==> src/rtl/shared_pkg.sv <==
// Shared types and constants for the FIFO drain packer: data width, FSM states,
// default header marker and the word record carried through the output buffer.
package shared_pkg;

  localparam int unsigned FIFO_WIDTH = 16;
  localparam logic [7:0]  SYNC_DEFAULT = 8'hA5;

  typedef enum logic [1:0] {
    IDLE    = 2'd0,
    HDR     = 2'd1,
    PAYLOAD = 2'd2,
    CSUM    = 2'd3
  } state_e;

  typedef struct packed {
    logic                  sof;
    logic                  last;
    logic [FIFO_WIDTH-1:0] data;
  } word_t;

endpackage

==> src/rtl/fifo_drain_packer_if.sv <==
// Upstream FIFO read port plus the framed output stream of the drain packer.
interface fifo_drain_packer_if;

  logic [shared_pkg::FIFO_WIDTH-1:0] fifo_data_out;
  logic                              fifo_empty;
  logic                              fifo_underflow;
  logic                              fifo_rd_en;
  logic [shared_pkg::FIFO_WIDTH-1:0] m_data;
  logic                              m_valid;
  logic                              m_ready;
  logic                              m_sof;
  logic                              m_last;
  logic [7:0]                        frame_seq;
  logic                              err_underflow;

  modport master (
    input  fifo_data_out, fifo_empty, fifo_underflow, m_ready,
    output fifo_rd_en, m_data, m_valid, m_sof, m_last, frame_seq, err_underflow
  );

  modport slave (
    output fifo_data_out, fifo_empty, fifo_underflow, m_ready,
    input  fifo_rd_en, m_data, m_valid, m_sof, m_last, frame_seq, err_underflow
  );

endinterface

==> src/rtl/fifo_drain_skid.sv <==
// Two-entry output buffer; the head entry drives the outgoing stream directly
// from flops. flush is a synchronous clear that also serves as reset.
module fifo_drain_skid
  import shared_pkg::*;
(
  input  logic       clk,
  input  logic       flush,
  input  logic       in_valid,
  output logic       in_ready_c,
  input  word_t      in_data,
  output logic       out_valid,
  input  logic       out_ready,
  output word_t      out_data,
  output logic [1:0] count
);

  word_t      head_q, head_d;
  word_t      tail_q, tail_d;
  logic [1:0] count_q, count_d;
  logic       valid_q, valid_d;
  logic       push_c;
  logic       pop_c;

  assign in_ready_c = (count_q != 2'd2) || out_ready;
  assign out_valid  = valid_q;
  assign out_data   = head_q;
  assign count      = count_q;

  always_comb begin
    head_d  = head_q;
    tail_d  = tail_q;
    count_d = count_q;
    pop_c   = valid_q && out_ready;
    push_c  = in_valid && in_ready_c;
    case ({push_c, pop_c})
      2'b10: begin
        if (count_q == 2'd0) head_d = in_data;
        else                 tail_d = in_data;
        count_d = count_q + 2'd1;
      end
      2'b01: begin
        // Keep the last word on the bus when draining to empty.
        if (count_q == 2'd2) head_d = tail_q;
        count_d = count_q - 2'd1;
      end
      2'b11: begin
        if (count_q == 2'd1) begin
          head_d = in_data;
        end else begin
          head_d = tail_q;
          tail_d = in_data;
        end
      end
      default: ;
    endcase
    valid_d = (count_d != 2'd0);
  end

  always_ff @(posedge clk) begin
    if (flush) begin
      head_q  <= '0;
      tail_q  <= '0;
      count_q <= 2'd0;
      valid_q <= 1'b0;
    end else begin
      head_q  <= head_d;
      tail_q  <= tail_d;
      count_q <= count_d;
      valid_q <= valid_d;
    end
  end

endmodule

==> src/rtl/fifo_drain_packer.sv <==
// Drains an upstream FIFO into frames: header (SYNC + sequence), FRAME_LEN
// payload words, then a modular-sum checksum word.
module fifo_drain_packer
  import shared_pkg::*;
#(
  parameter int unsigned FRAME_LEN = 4,
  parameter logic [7:0]  SYNC      = SYNC_DEFAULT
) (
  input  logic                clk,
  input  logic                rst,
  fifo_drain_packer_if.master bus
);

  localparam int unsigned CNT_W   = 8;
  localparam int unsigned SEQ_PAD = FIFO_WIDTH - 8;

  state_e                state_q, state_d;
  logic [CNT_W-1:0]      rd_cnt_q, rd_cnt_d;
  logic [CNT_W-1:0]      tx_cnt_q, tx_cnt_d;
  logic                  inflight_q, inflight_d;
  logic [FIFO_WIDTH-1:0] csum_q, csum_d;
  logic [7:0]            seq_q, seq_d;
  logic                  err_q, err_d;

  logic       skid_in_valid;
  logic       skid_in_ready_c;
  word_t      skid_in;
  logic       skid_out_valid;
  word_t      skid_out;
  logic [1:0] skid_count;
  logic       pop_c;
  logic       rd_en_c;
  logic [2:0] pending_c;

  fifo_drain_skid u_skid (
    .clk        (clk),
    .flush      (rst),
    .in_valid   (skid_in_valid),
    .in_ready_c (skid_in_ready_c),
    .in_data    (skid_in),
    .out_valid  (skid_out_valid),
    .out_ready  (bus.m_ready),
    .out_data   (skid_out),
    .count      (skid_count)
  );

  assign pop_c = skid_out_valid && bus.m_ready;

  assign bus.fifo_rd_en    = rd_en_c;
  assign bus.m_data        = skid_out.data;
  assign bus.m_valid       = skid_out_valid;
  assign bus.m_sof         = skid_out.sof;
  assign bus.m_last        = skid_out.last;
  assign bus.frame_seq     = seq_q;
  assign bus.err_underflow = err_q;

  // Next-state, read issue and buffer feed.
  always_comb begin
    state_d       = state_q;
    rd_cnt_d      = rd_cnt_q;
    tx_cnt_d      = tx_cnt_q;
    csum_d        = csum_q;
    seq_d         = seq_q;
    skid_in_valid = 1'b0;
    skid_in       = '0;
    err_d         = err_q | bus.fifo_underflow;

    // Words left in the buffer after this cycle's pop, plus the read awaiting data.
    pending_c = 3'(skid_count) - 3'(pop_c) + 3'(inflight_q);
    rd_en_c   = !rst && (state_q == PAYLOAD) && !bus.fifo_empty &&
                (rd_cnt_q < CNT_W'(FRAME_LEN)) && (pending_c < 3'd2);
    inflight_d = rd_en_c;
    if (rd_en_c) rd_cnt_d = rd_cnt_q + CNT_W'(1);

    if (inflight_q) begin
      skid_in_valid = 1'b1;
      skid_in       = '{sof: 1'b0, last: 1'b0, data: bus.fifo_data_out};
      csum_d        = csum_q + bus.fifo_data_out;
    end

    case (state_q)
      IDLE: begin
        if (!bus.fifo_empty && skid_in_ready_c) begin
          skid_in_valid = 1'b1;
          skid_in       = '{sof: 1'b1, last: 1'b0, data: {SYNC, SEQ_PAD'(seq_q)}};
          state_d       = HDR;
        end
      end
      HDR: begin
        if (pop_c) state_d = PAYLOAD;
      end
      PAYLOAD: begin
        if (pop_c) begin
          tx_cnt_d = tx_cnt_q + CNT_W'(1);
          // All captures precede the final payload transfer, so csum_q is complete here.
          if (tx_cnt_q == CNT_W'(FRAME_LEN - 1)) begin
            skid_in_valid = 1'b1;
            skid_in       = '{sof: 1'b0, last: 1'b1, data: csum_q};
            state_d       = CSUM;
          end
        end
      end
      CSUM: begin
        if (pop_c) begin
          seq_d    = seq_q + 8'd1;
          rd_cnt_d = '0;
          tx_cnt_d = '0;
          csum_d   = '0;
          state_d  = IDLE;
        end
      end
      default: state_d = IDLE;
    endcase
  end

  always_ff @(posedge clk) begin
    if (rst) begin
      state_q    <= IDLE;
      rd_cnt_q   <= '0;
      tx_cnt_q   <= '0;
      inflight_q <= 1'b0;
      csum_q     <= '0;
      seq_q      <= 8'd0;
      err_q      <= 1'b0;
    end else begin
      state_q    <= state_d;
      rd_cnt_q   <= rd_cnt_d;
      tx_cnt_q   <= tx_cnt_d;
      inflight_q <= inflight_d;
      csum_q     <= csum_d;
      seq_q      <= seq_d;
      err_q      <= err_d;
    end
  end

endmodule

==> src/flat_wrapper.sv <==
// flat-port wrapper written by rule: the top's interface ports become plain ports
module fifo_drain_packer_flat import shared_pkg::*;
#(
  parameter int unsigned FRAME_LEN = 4,
  parameter logic [7:0]  SYNC      = SYNC_DEFAULT
)
  (clk, rst, bus_fifo_data_out, bus_fifo_empty, bus_fifo_underflow, bus_m_ready, bus_fifo_rd_en, bus_m_data, bus_m_valid, bus_m_sof, bus_m_last, bus_frame_seq, bus_err_underflow);
  fifo_drain_packer_if bus_i ();
  input  logic clk;
  input  logic rst;
  input wire logic [$bits(bus_i.fifo_data_out)-1:0] bus_fifo_data_out;
  input wire logic [$bits(bus_i.fifo_empty)-1:0] bus_fifo_empty;
  input wire logic [$bits(bus_i.fifo_underflow)-1:0] bus_fifo_underflow;
  input wire logic [$bits(bus_i.m_ready)-1:0] bus_m_ready;
  output wire logic [$bits(bus_i.fifo_rd_en)-1:0] bus_fifo_rd_en;
  output wire logic [$bits(bus_i.m_data)-1:0] bus_m_data;
  output wire logic [$bits(bus_i.m_valid)-1:0] bus_m_valid;
  output wire logic [$bits(bus_i.m_sof)-1:0] bus_m_sof;
  output wire logic [$bits(bus_i.m_last)-1:0] bus_m_last;
  output wire logic [$bits(bus_i.frame_seq)-1:0] bus_frame_seq;
  output wire logic [$bits(bus_i.err_underflow)-1:0] bus_err_underflow;
  assign bus_i.fifo_data_out = bus_fifo_data_out;
  assign bus_i.fifo_empty = bus_fifo_empty;
  assign bus_i.fifo_underflow = bus_fifo_underflow;
  assign bus_i.m_ready = bus_m_ready;
  assign bus_fifo_rd_en = bus_i.fifo_rd_en;
  assign bus_m_data = bus_i.m_data;
  assign bus_m_valid = bus_i.m_valid;
  assign bus_m_sof = bus_i.m_sof;
  assign bus_m_last = bus_i.m_last;
  assign bus_frame_seq = bus_i.frame_seq;
  assign bus_err_underflow = bus_i.err_underflow;
  fifo_drain_packer #(.FRAME_LEN(FRAME_LEN), .SYNC(SYNC)) u_core (.clk(clk), .rst(rst), .bus(bus_i));
endmodule
==> config.mk <==
export PLATFORM = ihp-sg13g2
export DESIGN_NAME = fifo_drain_packer_flat
export DESIGN_NICKNAME = d
export VERILOG_FILES = /design/src/rtl/shared_pkg.sv /design/src/rtl/fifo_drain_packer_if.sv /design/src/rtl/fifo_drain_skid.sv /design/src/rtl/fifo_drain_packer.sv /design/src/flat_wrapper.sv
export SDC_FILE = /design/constraint.sdc
export NUM_CORES = 1
export LEC_CHECK = 0
export BUFFER_PORTS_ARGS = -buffer_cell sg13g2_buf_2
export CORE_UTILIZATION = 40
export CTS_CLUSTER_DIAMETER = 30
export DETAILED_ROUTE_END_ITERATION = 7
export PLACE_DENSITY = 0.58
export SYNTH_ARGS = -nofsm -noshare
export SYNTH_HDL_FRONTEND = slang
export SYNTH_HIERARCHICAL = 1
export SYNTH_SLANG_ARGS = --single-unit
==> constraint.sdc <==
create_clock -name clk -period 1.8 [get_ports clk]
set_input_delay 0.27 -clock clk [delete_from_list [all_inputs] [get_ports clk]]
set_output_delay 0.27 -clock clk [all_outputs]
set_load 0.05 [all_outputs]
== After elaboration in Yosys (flattened, before gate mapping) ==
Index checks and enable logic that the tools add are counted.
Word-level totals
  bits in registers: 83
  output and inout bits: 29
  word-level logic and storage cells: 99
Cells by class
  add/subtract/negate cells: 8
  $lt $le $gt $ge: 2
  eq/ne operators: 19
  multiplexer cells: 33
  bitwise operators: 1
  reductions and logical operators: 21
Operator list (number)
  $mux 18: 7
  $pmux 18 s2: 2
  $mux 16: 4
  $pmux 18 s3: 1
  $mux 8: 5
  $add 8x1->8 const B: 3
  $ne 2x2->1 const B: 9
  $mux 17: 1
  $add 16x16->16: 1
  $pmux 8 s2: 1
  $eq 2x2->1 const B: 5
  $mux 2: 5
  $reduce_and 3->1: 3
  $eq 8x2->1 const B: 1
  $lt 8x3->1 const B: 1
  $pmux 2 s4: 1
  $logic_and 1x1->1: 7
  $eq 2x1->1 const B: 3
  $reduce_bool 2->1: 3
  $reduce_and 5->1: 1
  $logic_not 2->1: 2
  $mux 1: 4
  $pmux 2 s2: 1
  $add 3x1->3: 1
  11 further kinds: 12

== Longest topological paths before layout ==
Gate-level depths: netlist of run 1.
  word-level depth: 9
  gate-level depth with buffers: 12

== Hierarchy ==
The synthesis of run 1 kept the hierarchy.
By module, submodules not included
  fifo_drain_packer: times used 1, cells an instance 360, area each 5116.2 um^2
  fifo_drain_skid: times used 1, cells an instance 217, area each 3746.1 um^2

== Least setup slack after synthesis of run 1 ==
Ideal clock, no wire load.
  path type: reg-to-reg
  start: reg u_core.u_skid.valid_q, in the netlist u_core/u_skid/out_valid
  end: reg u_core.u_skid.head_q (netlist bit u_core/u_skid/out_data[10])
  arrival: 1952 ps
  setup slack: -291 ps
  stages on the path, launching flop included: 11
  buffers on the path: 3
  cells stage by stage: dfrbpq_1 -> nand3_1 -> nor3_1 -> buf_1 -> or3_1 -> nand3b_1 -> buf_4 -> nand2_2 -> buf_4 -> a22oi_1 -> a221oi_1
Between the ends
  word-level cells in the longest chain between the ends: 7
  elaborated cells between the ends (all ways): 16
  classes of those cells: 5 x eq/ne; 7 x mux; 4 x reduce/logical
RTL lines
  start, declared: line fifo_drain_skid.sv:20  | logic valid_q, valid_d;
  start signal, assigned: line fifo_drain_skid.sv:69  | valid_q <= valid_d;
  $logic_and 1x1->1 (*): line fifo_drain_packer.sv:47  | assign pop_c = skid_out_valid && bus.m_ready;
  $mux 1 (*): line fifo_drain_packer.sv:93  | if (pop_c) begin
  $pmux 1 s2 (*): line fifo_drain_packer.sv:81  | case (state_q)
  via u_core.skid_in_valid: line fifo_drain_packer.sv:25  | logic skid_in_valid;
  $logic_and 1x1->1 (*): line fifo_drain_skid.sv:34  | push_c = in_valid && in_ready_c;
  $eq 2x1->1 / $eq 2x2->1 (equally long branches): line fifo_drain_skid.sv:35  | case ({push_c, pop_c})
  $ne 2x2->1 (no line) / $reduce_bool 3->1 (equally long branches)
  $reduce_and 3->1 (no line)
  end signal, assigned: line fifo_drain_skid.sv:61  | head_q <= '0;
  end signal, assigned: line fifo_drain_skid.sv:66  | head_q <= head_d;
  end, declared: line fifo_drain_skid.sv:17  | word_t head_q, head_d;
The timed path passes the listed nets; every way through them passes the cells marked *. The select of a mux whose other input is x is not followed.
A chain may end at the register's enable or synchronous reset.

== Worst setup path after layout of run 1 ==
  start: reg u_core.csum_q[0]
  end: reg u_core.csum_q[15]
Between the ends
  word-level cells in the longest chain between the ends: 4
RTL lines
  start, declared: line fifo_drain_packer.sv:21  | logic [FIFO_WIDTH-1:0] csum_q, csum_d;
  start signal, assigned: line fifo_drain_packer.sv:130  | csum_q <= csum_d;
  $add 16x16->16 (*): line fifo_drain_packer.sv:78  | csum_d = csum_q + bus.fifo_data_out;
  $mux 16 (*): line fifo_drain_packer.sv:75  | if (inflight_q) begin
  $mux 16: line fifo_drain_packer.sv:104  | if (pop_c) begin
  $mux 16 (*): line fifo_drain_packer.sv:81
Mark *: on every way between the ends. The rest lies on a longest branch, timed or not.

==> results.sh, run 1 <==
export IMPL_status="complete, but fails checks"
export IMPL_violations="fanout limit"
export IMPL_ys_warn_count=5
export IMPL_setup_worst_path_end_class="flop"
export IMPL_routedWlPerCell_um=22.13
export IMPL_yosys_area_share_simple=0.2545
export IMPL_detail_route_vias_per_cell=5.592
export IMPL_grt_pass1_wl_um=27860
export IMPL_min_delay_path_depth=3
export IMPL_path_class="reg -> reg"
export IMPL_final_common_cell="tiehi"
export IMPL_placed_cells=751
export IMPL_yosysTopAreaCellShare=0.4588
export IMPL_die_y_um=183.9
export IMPL_max_cap_violations=0
export IMPL_worstMarginPinSlew_ns=0.2566
export IMPL_pwr_share_seq=0.496
export IMPL_die_w_um=183.9
export IMPL_drive_gt1_frac=0.1170
export IMPL_period_share=0.9623
export IMPL_peakVddDrop_uv=5650
export IMPL_cts_tree="built"
export IMPL_syn_area_per_cell_um2=15.36
export IMPL_required_ns=1.98
export IMPL_leakage_nw=729.6
export IMPL_taps=0
export IMPL_antenna_found_initial=0
export IMPL_drc=0
export IMPL_finalWirelength_um=17390
export IMPL_final_cell_mix="83 x tiehi, 82 x nor2_1, 79 x nand2_1, 78 x dfrbpq_1, 70 x buf_1"
export IMPL_syn_inst=577
export IMPL_crit_path_frequent_cell="a221oi_1"
export IMPL_holdPathEnd="u_core/bus.err_underflow"
export IMPL_sw_frac_of_total=0.2188
export IMPL_critical_path_arrival_ns=1.91
export IMPL_ioPinCount=50
export IMPL_grt_overflow=0
export IMPL_start_util=0.4054
export IMPL_core_um2=21870
export IMPL_clkSinkCount=83
export IMPL_synth_compound_area_frac=0.1491
export IMPL_synth_comb_area_leader="simple AND/OR/NAND/NOR gates"
export IMPL_tns_ns=0
export IMPL_rsz0062_at_grt="true"
export IMPL_clock_latency_ns=0.31
export IMPL_ant_nets=0
export IMPL_p_per_area_nw_per_um2=503.7
export IMPL_port_buffers=49
export IMPL_rr_startpoint="u_core/csum_q[0]"
export IMPL_metal4_usage=0.0009326
export IMPL_critPathLaunchType="flop"
export IMPL_area_delta_synth_final_pct=23.75
export IMPL_gp_congestion=0.4759
export IMPL_hold_violations=0
export IMPL_drv_fanout=1
export IMPL_rr_worst_depth=11
export IMPL_finalSetupViolations=0
export IMPL_whs_ns=0.1390
export IMPL_clkSlewWorstSetupHoldPaths_ns=0.03
export IMPL_first_pass_iters=4
export IMPL_synth_seq_cells=83
export IMPL_period_needed_ns=1.732
export IMPL_clockRootBuffer="buf_8"
export IMPL_fin_nets=796
export IMPL_yosysSeqAreaShare=0.4588
export IMPL_comb_power_share=0.147
export IMPL_n_antenna_cell=0
export IMPL_hold_buffers=0
export IMPL_finClkSkew_ns=0.01530
export IMPL_dr_total_vias=4395
export IMPL_synth_top_area_cell="dfrbpq_1"
export IMPL_synth_xor_area_frac=0.07207
export IMPL_slowest_delay_ns=0.24
export IMPL_synthMuxAreaShare=0.004095
export IMPL_p_switching_mw=1.209
export IMPL_grt_pass1_vias=4468
export IMPL_min_from="bus_fifo_underflow"
export IMPL_rows=39
export IMPL_grt_max_degree=17
export IMPL_cp_max_fo=3
export IMPL_crit_slowest_cell="a221oi_1"
export IMPL_design_power_total_mw=5.525
export IMPL_path_cells="a21o_1 -> a221oi_1 -> or2_1 -> a221oi_1 -> a221oi_1 -> or3_1 -> a22oi_1 -> or3_1 -> buf_1 -> nand3_1 -> a21oi_2"
export IMPL_top_usage_layer="Metal2"
export IMPL_grt_total_usage=0.07189
export IMPL_cts_htree_levels=4
export IMPL_cts_inserted_buffers=17
export IMPL_use_metal2=0.1845
export IMPL_r2r_end="u_core/csum_q[15]"
export IMPL_use_metal3=0.1103
export IMPL_min_delay_path_class="in -> reg"
export IMPL_ys_types=32
export IMPL_drt_iter0_markers=197
export IMPL_drv_slew=0
export IMPL_fin_util=0.5016
export IMPL_clockBufferDepth=2
export IMPL_fmax_ghz=0.5773
export IMPL_hpwl_um=13720
export IMPL_final_cells=786
export IMPL_power_frac_clock=0.357
export IMPL_maxSlewHeadroom=0.8976
export IMPL_internal_power_mw=4.315
export IMPL_r2r_slack_ns=0.07
export IMPL_dieArea_um2=33800
export IMPL_synth_cell_area_um2=8863
export IMPL_netlist_top_cells_area="dfrbpq_1 46%, nor2_1 6.8%, nand2_1 6.5%, a221oi_1 3.8%, xnor2_1 3.8%"
[cells by family (layout without fill, tap and decap cells)]
family / count (synthesis) / count (layout)
xor gates and xnor gates: 44 / 44
DFF: 83 / 83
and+or+nand+nor: 273 / 273
buffers and inverters: 51 / 179
other: 2 / 83
AOI/OAI and AO/OA: 122 / 122
muxes: 2 / 2
[stage by stage]
step,worst slack (ns),instance area (µm²)
floorplan,0.002697,9484
global placement,-0.03726,10090
detailed placement,-0.07070,10090
CTS,0.03297,10910
global route,-0.03840,10970
finish,0.06793,10970
[per-layer routing]
layer / wire [µm] / up-vias
Metal1: - / 2366
Metal2: 9818 / 1957
Metal3: 7293 / 70
Metal4: 274 / 2
Metal5: 6 / -
[flip-flops by register name, indices dropped and copies added, names as in the netlist, 2 cells and up]
name	cells
u_core/u_skid/out_data	18
u_core/u_skid/tail_q	18
u_core/csum_q	16
u_core/bus.frame_seq	8
u_core/rd_cnt_q	8
u_core/tx_cnt_q	8
u_core/state_q	2
u_core/u_skid/count	2
[critical path, delay by kind of cell (launching register included)]
kind / cells / cell delay (ns)
flops: 1 / 0.19
simple gates: 4 / 0.55
compound gates: 6 / 0.80
buf+inv: 1 / 0.07
[worst max path at each step]
stage                     cells past startpoint                 start  slack, ns                end
after floorplan                              10  bus_fifo_data_out[0]      0.003  u_core/csum_q[15]
after global placement                       13  bus_fifo_data_out[0]      -0.04  u_core/csum_q[15]
after detailed placement                     12  bus_fifo_data_out[0]      -0.07  u_core/csum_q[15]
after CTS                                    11      u_core/csum_q[1]       0.03  u_core/csum_q[15]
after global routing                         11      u_core/csum_q[1]      -0.04  u_core/csum_q[15]
final                                        11      u_core/csum_q[0]       0.07  u_core/csum_q[15]
[repair_timing]
| action | 4_1_cts | 5_1_grt |
|---|---|---|
| setup endpoints to repair | 0 | 4 |
| setup buffers | 0 | 5 |
| gates resized for setup | 0 | 8 |
[power by group through the flow]
| stage | registers (mW) | logic [mW] | clock network [mW] |
|---|---|---|---|
| 2_1_floorplan | 2.93 | 0.465 | 0 |
| 3_3_place_gp | 2.76 | 0.803 | 0 |
| 3_5_place_dp | 2.77 | 0.812 | 0 |
| 4_1_cts | 2.74 | 0.816 | 2.02 |
| 5_1_grt | 2.75 | 0.890 | 2.10 |
| 6_report | 2.74 | 0.812 | 1.97 |
[Yosys cell counts (all sizes together)]
master  number
dfrbpq      83
nor2        83
nand2       80
a21oi       36
buf         32
a22oi       30
and2        27
nand2b      26
o21ai       26
a221oi      23
xnor2       23
xor2        21
inv         19
nor3        12
nand3       11
nor4         9
a21o         7
or2          7
or3          5
nand3b       4
and3         3
nand4        3
nor2b        3
mux2         2
tiehi        2
[final cells by class]
class	count	area, µm²
multi-input combinational	441	4293
clock inverter	13	70.76
tie	83	602.4
fill	1292	10900
sequential	83	4075
clock buffer	17	749.3
inverter	19	105.2
timing repair buffer	130	1072
Note: power is estimated with default switching activity, not from simulation.
==> run 2: changes to the inputs <==
--- a/config.mk
+++ b/config.mk
@@ -6,9 +6,11 @@
 export NUM_CORES = 1
 export LEC_CHECK = 0
 export BUFFER_PORTS_ARGS = -buffer_cell sg13g2_buf_2
+export CORE_MARGIN = 30
 export CORE_UTILIZATION = 40
 export CTS_CLUSTER_DIAMETER = 30
 export DETAILED_ROUTE_END_ITERATION = 7
+export GPL_ROUTABILITY_DRIVEN = 0
 export PLACE_DENSITY = 0.58
 export SYNTH_ARGS = -nofsm -noshare
 export SYNTH_HDL_FRONTEND = slang
==> constraint.sdc (replaced) <==
create_clock -name clk -period 1.8 [get_ports clk]
set_input_delay 0 -clock clk [delete_from_list [all_inputs] [get_ports clk]]
set_output_delay 0 -clock clk [all_outputs]
set_load 0.05 [all_outputs]
==> results.sh, run 2 (synthesis gave the netlist of run 1 again) <==
export IMPL_period_needed_ns=1.770
export IMPL_wl_metal4_um=361
export IMPL_min_from="bus_fifo_data_out[14]"
export IMPL_clkSlewWorstSetupHoldPaths_ns=0.03
export IMPL_path_cells="a21o_1 -> a221oi_1 -> or2_1 -> a221oi_1 -> buf_1 -> a221oi_1 -> nand3b_1 -> nand3_1 -> o21ai_1 -> nand3_1 -> a21oi_2"
export IMPL_maxSlewHeadroom=0.8724
export IMPL_min_delay_path_class="in -> reg"
export IMPL_port_buffers=49
export IMPL_metal2_length_um=10500
export IMPL_wl_metal3_um=7422
export IMPL_crit_slowest_cell="a221oi_1"
export IMPL_place_area_um2=10030
export IMPL_start_util=0.4054
export IMPL_rsz0062_at_grt="true"
export IMPL_finalSetupViolations=0
export IMPL_ioPinCount=50
export IMPL_clockBufferDepth=2
export IMPL_critical_path_arrival_ns=1.94
export IMPL_peakVddDrop_uv=55920
export IMPL_core_um2=21870
export IMPL_cp_buffers_inverters=1
export IMPL_clock_latency_ns=0.30
export IMPL_crit_path_frequent_cell="a221oi_1"
export IMPL_n_antenna_cell=0
export IMPL_grt_overflow=0
export IMPL_p_per_area_nw_per_um2=503.3
export IMPL_worstMarginPinSlew_ns=0.3200
export IMPL_r2r_end="u_core/csum_q[15]"
export IMPL_area_delta_synth_final_pct=24.95
export IMPL_rows=39
export IMPL_finClkSkew_ns=0.01049
export IMPL_final_cell_mix="83 x nor2_1, 83 x tiehi, 80 x dfrbpq_1, 79 x nand2_1, 66 x buf_2"
export IMPL_routedWlPerCell_um=23.32
export IMPL_cp_top_family="compound AO/OA/AOI/OAI gates"
export IMPL_antenna_found_initial=0
export IMPL_holdPathEnd="u_core/csum_q[14]"
export IMPL_seq_area_um2=4072
export IMPL_grt_pass1_vias=4538
export IMPL_clockRootBuffer="buf_8"
export IMPL_detail_route_vias_per_cell=5.652
export IMPL_fin_nets=794
export IMPL_design_area_um2=11080
export IMPL_multiInputGateArea_um2=4329
export IMPL_finalWirelength_um=18290
export IMPL_r2r_slack_ns=0.03
export IMPL_cts_inserted_buffers=17
export IMPL_tns_ns=0
export IMPL_cp_max_fo=3
export IMPL_critPathLaunchType="flop"
export IMPL_drive_gt1_frac=0.1314
export IMPL_drt_iter0_markers=248
export IMPL_die_w_um=208.9
export IMPL_rr_worst_depth=11
export IMPL_hpwl_um=14230
export IMPL_leakage_nw=729.9
export IMPL_fmax_ghz=0.5648
export IMPL_slowest_delay_ns=0.23
export IMPL_drc=0
export IMPL_path_class="reg -> reg"
export IMPL_die_y_um=208.9
export IMPL_whs_ns=0.01617
export IMPL_first_pass_iters=4
export IMPL_status="complete, but fails checks"
export IMPL_fillers=1285
export IMPL_grt_max_degree=17
export IMPL_drv_slew=0
export IMPL_rr_startpoint="u_core/csum_q[0]"
export IMPL_setup_worst_path_end_class="flop"
export IMPL_design_power_total_mw=5.574
export IMPL_drv_fanout=1
export IMPL_dr_total_vias=4431
export IMPL_period_share=0.9836
export IMPL_grt_total_usage=0.05638
export IMPL_hold_violations=0
export IMPL_dieArea_um2=43620
export IMPL_grt_pass1_wl_um=28930
export IMPL_violations="fanout limit"
export IMPL_clkSinkCount=83
export IMPL_taps=0
export IMPL_required_ns=1.97
export IMPL_ant_nets=0
export IMPL_critPathLaunch="u_core/csum_q[0]"
export IMPL_min_delay_path_depth=4
export IMPL_cts_htree_levels=4
export IMPL_cts_tree="built"
export IMPL_max_cap_violations=0
## run 2: how the worst max path moves through the flow
stage,to,slack [ns],cells past startpoint
finish,u_core/csum_q[15],0.03,11
CTS,u_core/csum_q[15],0.001,11
global placement,u_core/csum_q[14],0.07,12
detailed placement,u_core/csum_q[14],-0.005,12
floorplan,u_core/u_skid/out_data[10],0.01,10
global route,u_core/csum_q[15],-0.17,11
## run 2: repair_timing
| item | 4_1_cts | 5_1_grt |
|---|---|---|
| gates resized for setup | 0 | 23 |
| hold buffers | 4 | 0 |
| setup buffers | 1 | 11 |
| pin swaps | 1 | 19 |
| hold endpoints to repair | 6 | 0 |
| setup endpoints to repair | 1 | 22 |
## run 2: final cells by class
class / count / share of cell area
repair buffers: 128 / 0.1037
tie cells: 83 / 0.05439
flip-flops and latches: 83 / 0.3676
clock inverters: 13 / 0.006389
multi-input cells: 441 / 0.3909
clock buffers: 17 / 0.06766
inverters: 19 / 0.009338
## run 2: worst reg2reg max path, stage delays in order, from the launching register on
cell,delay (ns)
dfrbpq_1,0.18
a21o_1,0.12
a221oi_1,0.22
or2_1,0.12
a221oi_1,0.10
buf_1,0.10
a221oi_1,0.23
nand3b_1,0.13
nand3_1,0.10
o21ai_1,0.15
nand3_1,0.13
a21oi_2,0.08
## run 2: where the power goes
group	total, mW	internal, mW	switching, mW
logic	0.855	0.307	0.548
registers	2.74	2.69	0.0524
clock network	1.98	1.35	0.628
total	5.57	4.34	1.23
## run 2: stage by stage
| stage | instances | util | worst slack, ns |
|---|---|---|---|
| 2_1_floorplan | 658 | - | 0.009636 |
| 3_3_place_gp | 739 | 0.4586 | 0.07377 |
| 3_5_place_dp | 739 | 0.4586 | -0.004738 |
| 4_1_cts | 774 | 0.4995 | 0.001086 |
| 5_1_grt | 784 | 0.5065 | -0.1670 |
| 6_report | 784 | 0.5065 | 0.02959 |
## run 2: metal layers
| layer | vias to the layer above | part of all wire | global-route usage |
|---|---|---|---|
| Metal5 | - | 0 | 0 |
| Metal4 | 0 | 0.020 | 0 |
| Metal3 | 64 | 0.41 | 0.08470 |
| Metal2 | 2000 | 0.57 | 0.1477 |
| Metal1 | 2367 | - | - |
==> run 3: changes to the inputs <==
--- a/config.mk
+++ b/config.mk
@@ -5,6 +5,7 @@
 export SDC_FILE = /design/constraint.sdc
 export NUM_CORES = 1
 export LEC_CHECK = 0
+export ABC_AREA = 1
 export BUFFER_PORTS_ARGS = -buffer_cell sg13g2_buf_2
 export CORE_MARGIN = 30
 export CORE_UTILIZATION = 40
==> results.sh, run 3 <==
export IMPL_required_ns=1.98
export IMPL_detail_route_vias_per_cell=5.030
export IMPL_ioPinCount=50
export IMPL_final_cell_mix="102 x inv_1, 84 x nand2_1, 83 x tiehi, 81 x dfrbpq_1, 70 x nor2_1"
export IMPL_setup_worst_path_end_class="flop"
export IMPL_rsz0062_at_grt="true"
export IMPL_yosysMostFrequentCell="nand2_1"
export IMPL_holdPathEnd="u_core/u_skid/tail_q[13]"
export IMPL_clkSinkCount=83
export IMPL_placed_cells=803
export IMPL_fin_nets=863
export IMPL_final_common_cell="inv_1"
export IMPL_first_pass_iters=4
export IMPL_ys_warn_count=5
export IMPL_peakVddDrop_uv=11890
export IMPL_min_from="bus_fifo_data_out[13]"
export IMPL_grt_overflow=0
export IMPL_syn_inst=648
export IMPL_yosysSeqAreaShare=0.4513
export IMPL_dr_total_vias=4291
export IMPL_dieArea_um2=44140
export IMPL_violations="fanout limit"
export IMPL_cp_max_fo=3
export IMPL_synth_compound_area_frac=0.09926
export IMPL_port_buffers=49
export IMPL_drt_iter0_markers=121
export IMPL_rows=39
export IMPL_clockBufferDepth=2
export IMPL_drv_fanout=1
export IMPL_leakage_nw=727.8
export IMPL_grt_max_degree=17
export IMPL_r2r_end="u_core/csum_q[14]"
export IMPL_finalSetupViolations=0
export IMPL_synth_xor_area_frac=0.01128
export IMPL_hpwl_um=13440
export IMPL_antenna_found_initial=0
export IMPL_taps=0
export IMPL_status="complete, but fails checks"
export IMPL_yosysTopAreaCellShare=0.4513
export IMPL_critical_path_arrival_ns=1.89
export IMPL_yosys_area_share_simple=0.3331
export IMPL_n_antenna_cell=0
export IMPL_fmax_ghz=0.5857
export IMPL_die_y_um=210.1
export IMPL_syn_area_per_cell_um2=13.90
export IMPL_ant_nets=0
export IMPL_core_um2=22080
export IMPL_path_class="reg -> reg"
export IMPL_p_per_area_nw_per_um2=596.3
export IMPL_drv_slew=0
export IMPL_ys_top_cells_by_count="92 x nand2_1, 90 x inv_1, 83 x dfrbpq_1"
export IMPL_hold_violations=0
export IMPL_post_place_ws_ns=0.03712
export IMPL_fin_util=0.5053
export IMPL_routedWlPerCell_um=19.74
export IMPL_synth_top_area_cell="dfrbpq_1"
export IMPL_clock_latency_ns=0.30
export IMPL_whs_ns=0.04239
export IMPL_cts_inserted_buffers=17
export IMPL_rr_startpoint="u_core/csum_q[0]"
export IMPL_min_delay_path_depth=5
export IMPL_rr_worst_depth=20
export IMPL_synthMuxAreaShare=0
export IMPL_clkSlewWorstSetupHoldPaths_ns=0.03
export IMPL_drc=0
export IMPL_synth_ff_type="dfrbpq_1"
export IMPL_final_cells=853
export IMPL_grt_pass1_vias=4425
export IMPL_ys_types=35
export IMPL_setup_slack_ns=0.09275
export IMPL_synth_seq_cells=83
export IMPL_netlist_top_cells_area="dfrbpq_1 45%, nand2_1 7.4%, nor2_1 5.7%, a21oi_1 5.4%, inv_1 5.4%"
export IMPL_critPathLaunchType="flop"
export IMPL_grt_total_usage=0.05156
export IMPL_synth_comb_area_leader="simple AND/OR/NAND/NOR gates"
export IMPL_min_delay_path_class="in -> reg"
export IMPL_period_needed_ns=1.707
export IMPL_area_delta_synth_final_pct=23.82
export IMPL_maxSlewHeadroom=0.9171
export IMPL_start_util=0.4081
export IMPL_r2r_slack_ns=0.09
export IMPL_finClkSkew_ns=0.01035
export IMPL_tns_ns=0
export IMPL_worstMarginPinSlew_ns=0.2078
export IMPL_die_w_um=210.1
export IMPL_max_cap_violations=0
export IMPL_synth_cell_area_um2=9010
export IMPL_period_share=0.9485
export IMPL_cts_tree="built"
export IMPL_grt_pass1_wl_um=26260
export IMPL_cts_htree_levels=4
export IMPL_drive_gt1_frac=0.1993
export IMPL_finalWirelength_um=16840
export IMPL_clockRootBuffer="buf_8"
## run 3: stage by stage
step	total power [mW]	area (µm²)
floorplan	4.375	9598
global placement	4.661	10090
detailed placement	4.697	10090
CTS	6.709	10980
global route	6.969	11160
finish	6.653	11160
## run 3: layout make-up
type                       instances  area [µm²]
fill                            1366       10920
sequential                        83        4070
multi-input combinational        441        4050
timing repair buffer             117        1036
clock buffer                      17       749.3
tie                               83       602.4
inverter                          99       578.8
clock inverter                    13       70.76
## run 3: routing by layer
metal	routed length, µm	vias to the layer above	global-route usage	part of all wire
Metal1	-	2419	-	-
Metal2	8923	1814	0.1227	0.53
Metal3	7639	58	0.08710	0.45
Metal4	278	0	0	0.017
Metal5	0	-	0	0
## run 3: power by group
part	switching, mW	internal, mW
sequential	0.0785	2.95
clock	0.620	1.35
combinational	1.03	0.628
## run 3: logic make-up after synthesis
logic type	count (synthesis)
AND/OR/NAND/NOR	338
buffers and inverters	122
AO/OA/AOI/OAI	96
flip-flops	83
XOR/XNOR	7
other	2
## run 3: worst max path at each step
stage	start	end	slack, ns	depth (start not counted)
6_report	u_core/csum_q[0]	u_core/csum_q[14]	0.09	20
5_1_grt	u_core/csum_q[0]	u_core/csum_q[15]	-0.07	21
4_1_cts	u_core/csum_q[0]	u_core/csum_q[15]	0.01	22
3_5_place_dp	u_core/csum_q[0]	u_core/csum_q[15]	0.04	22
3_3_place_gp	u_core/tx_cnt_q[2]	u_core/u_skid/out_data[0]	0.09	12
2_1_floorplan	u_core/u_skid/out_valid	u_core/bus.frame_seq[7]	0.11	19
## run 3: what timing repair did
| item | CTS | global route |
|---|---|---|
| gates resized for setup | 0 | 17 |
| hold buffers | 4 | 0 |
| setup endpoints to repair | 0 | 24 |
| hold endpoints to repair | 5 | 0 |
| setup buffers | 0 | 16 |
## run 3: worst max-delay path: stages, from the launching register on
cell and delay, ns:
dfrbpq_2 0.20, nand2_2 0.06, o21ai_1 0.14, nand2_2 0.08, nand2_2 0.04, nand2_2 0.05, nand3_1 0.07, nand2_2 0.07
a21oi_2 0.08, nand2_2 0.07, nand2_2 0.04, nand3_1 0.10, nand2_2 0.05, nand3_1 0.11, nand2_2 0.06, nand3_1 0.11
nand2_2 0.06, nand2_2 0.05, nand2_2 0.03, nor2b_2 0.11, nor2b_2 0.03
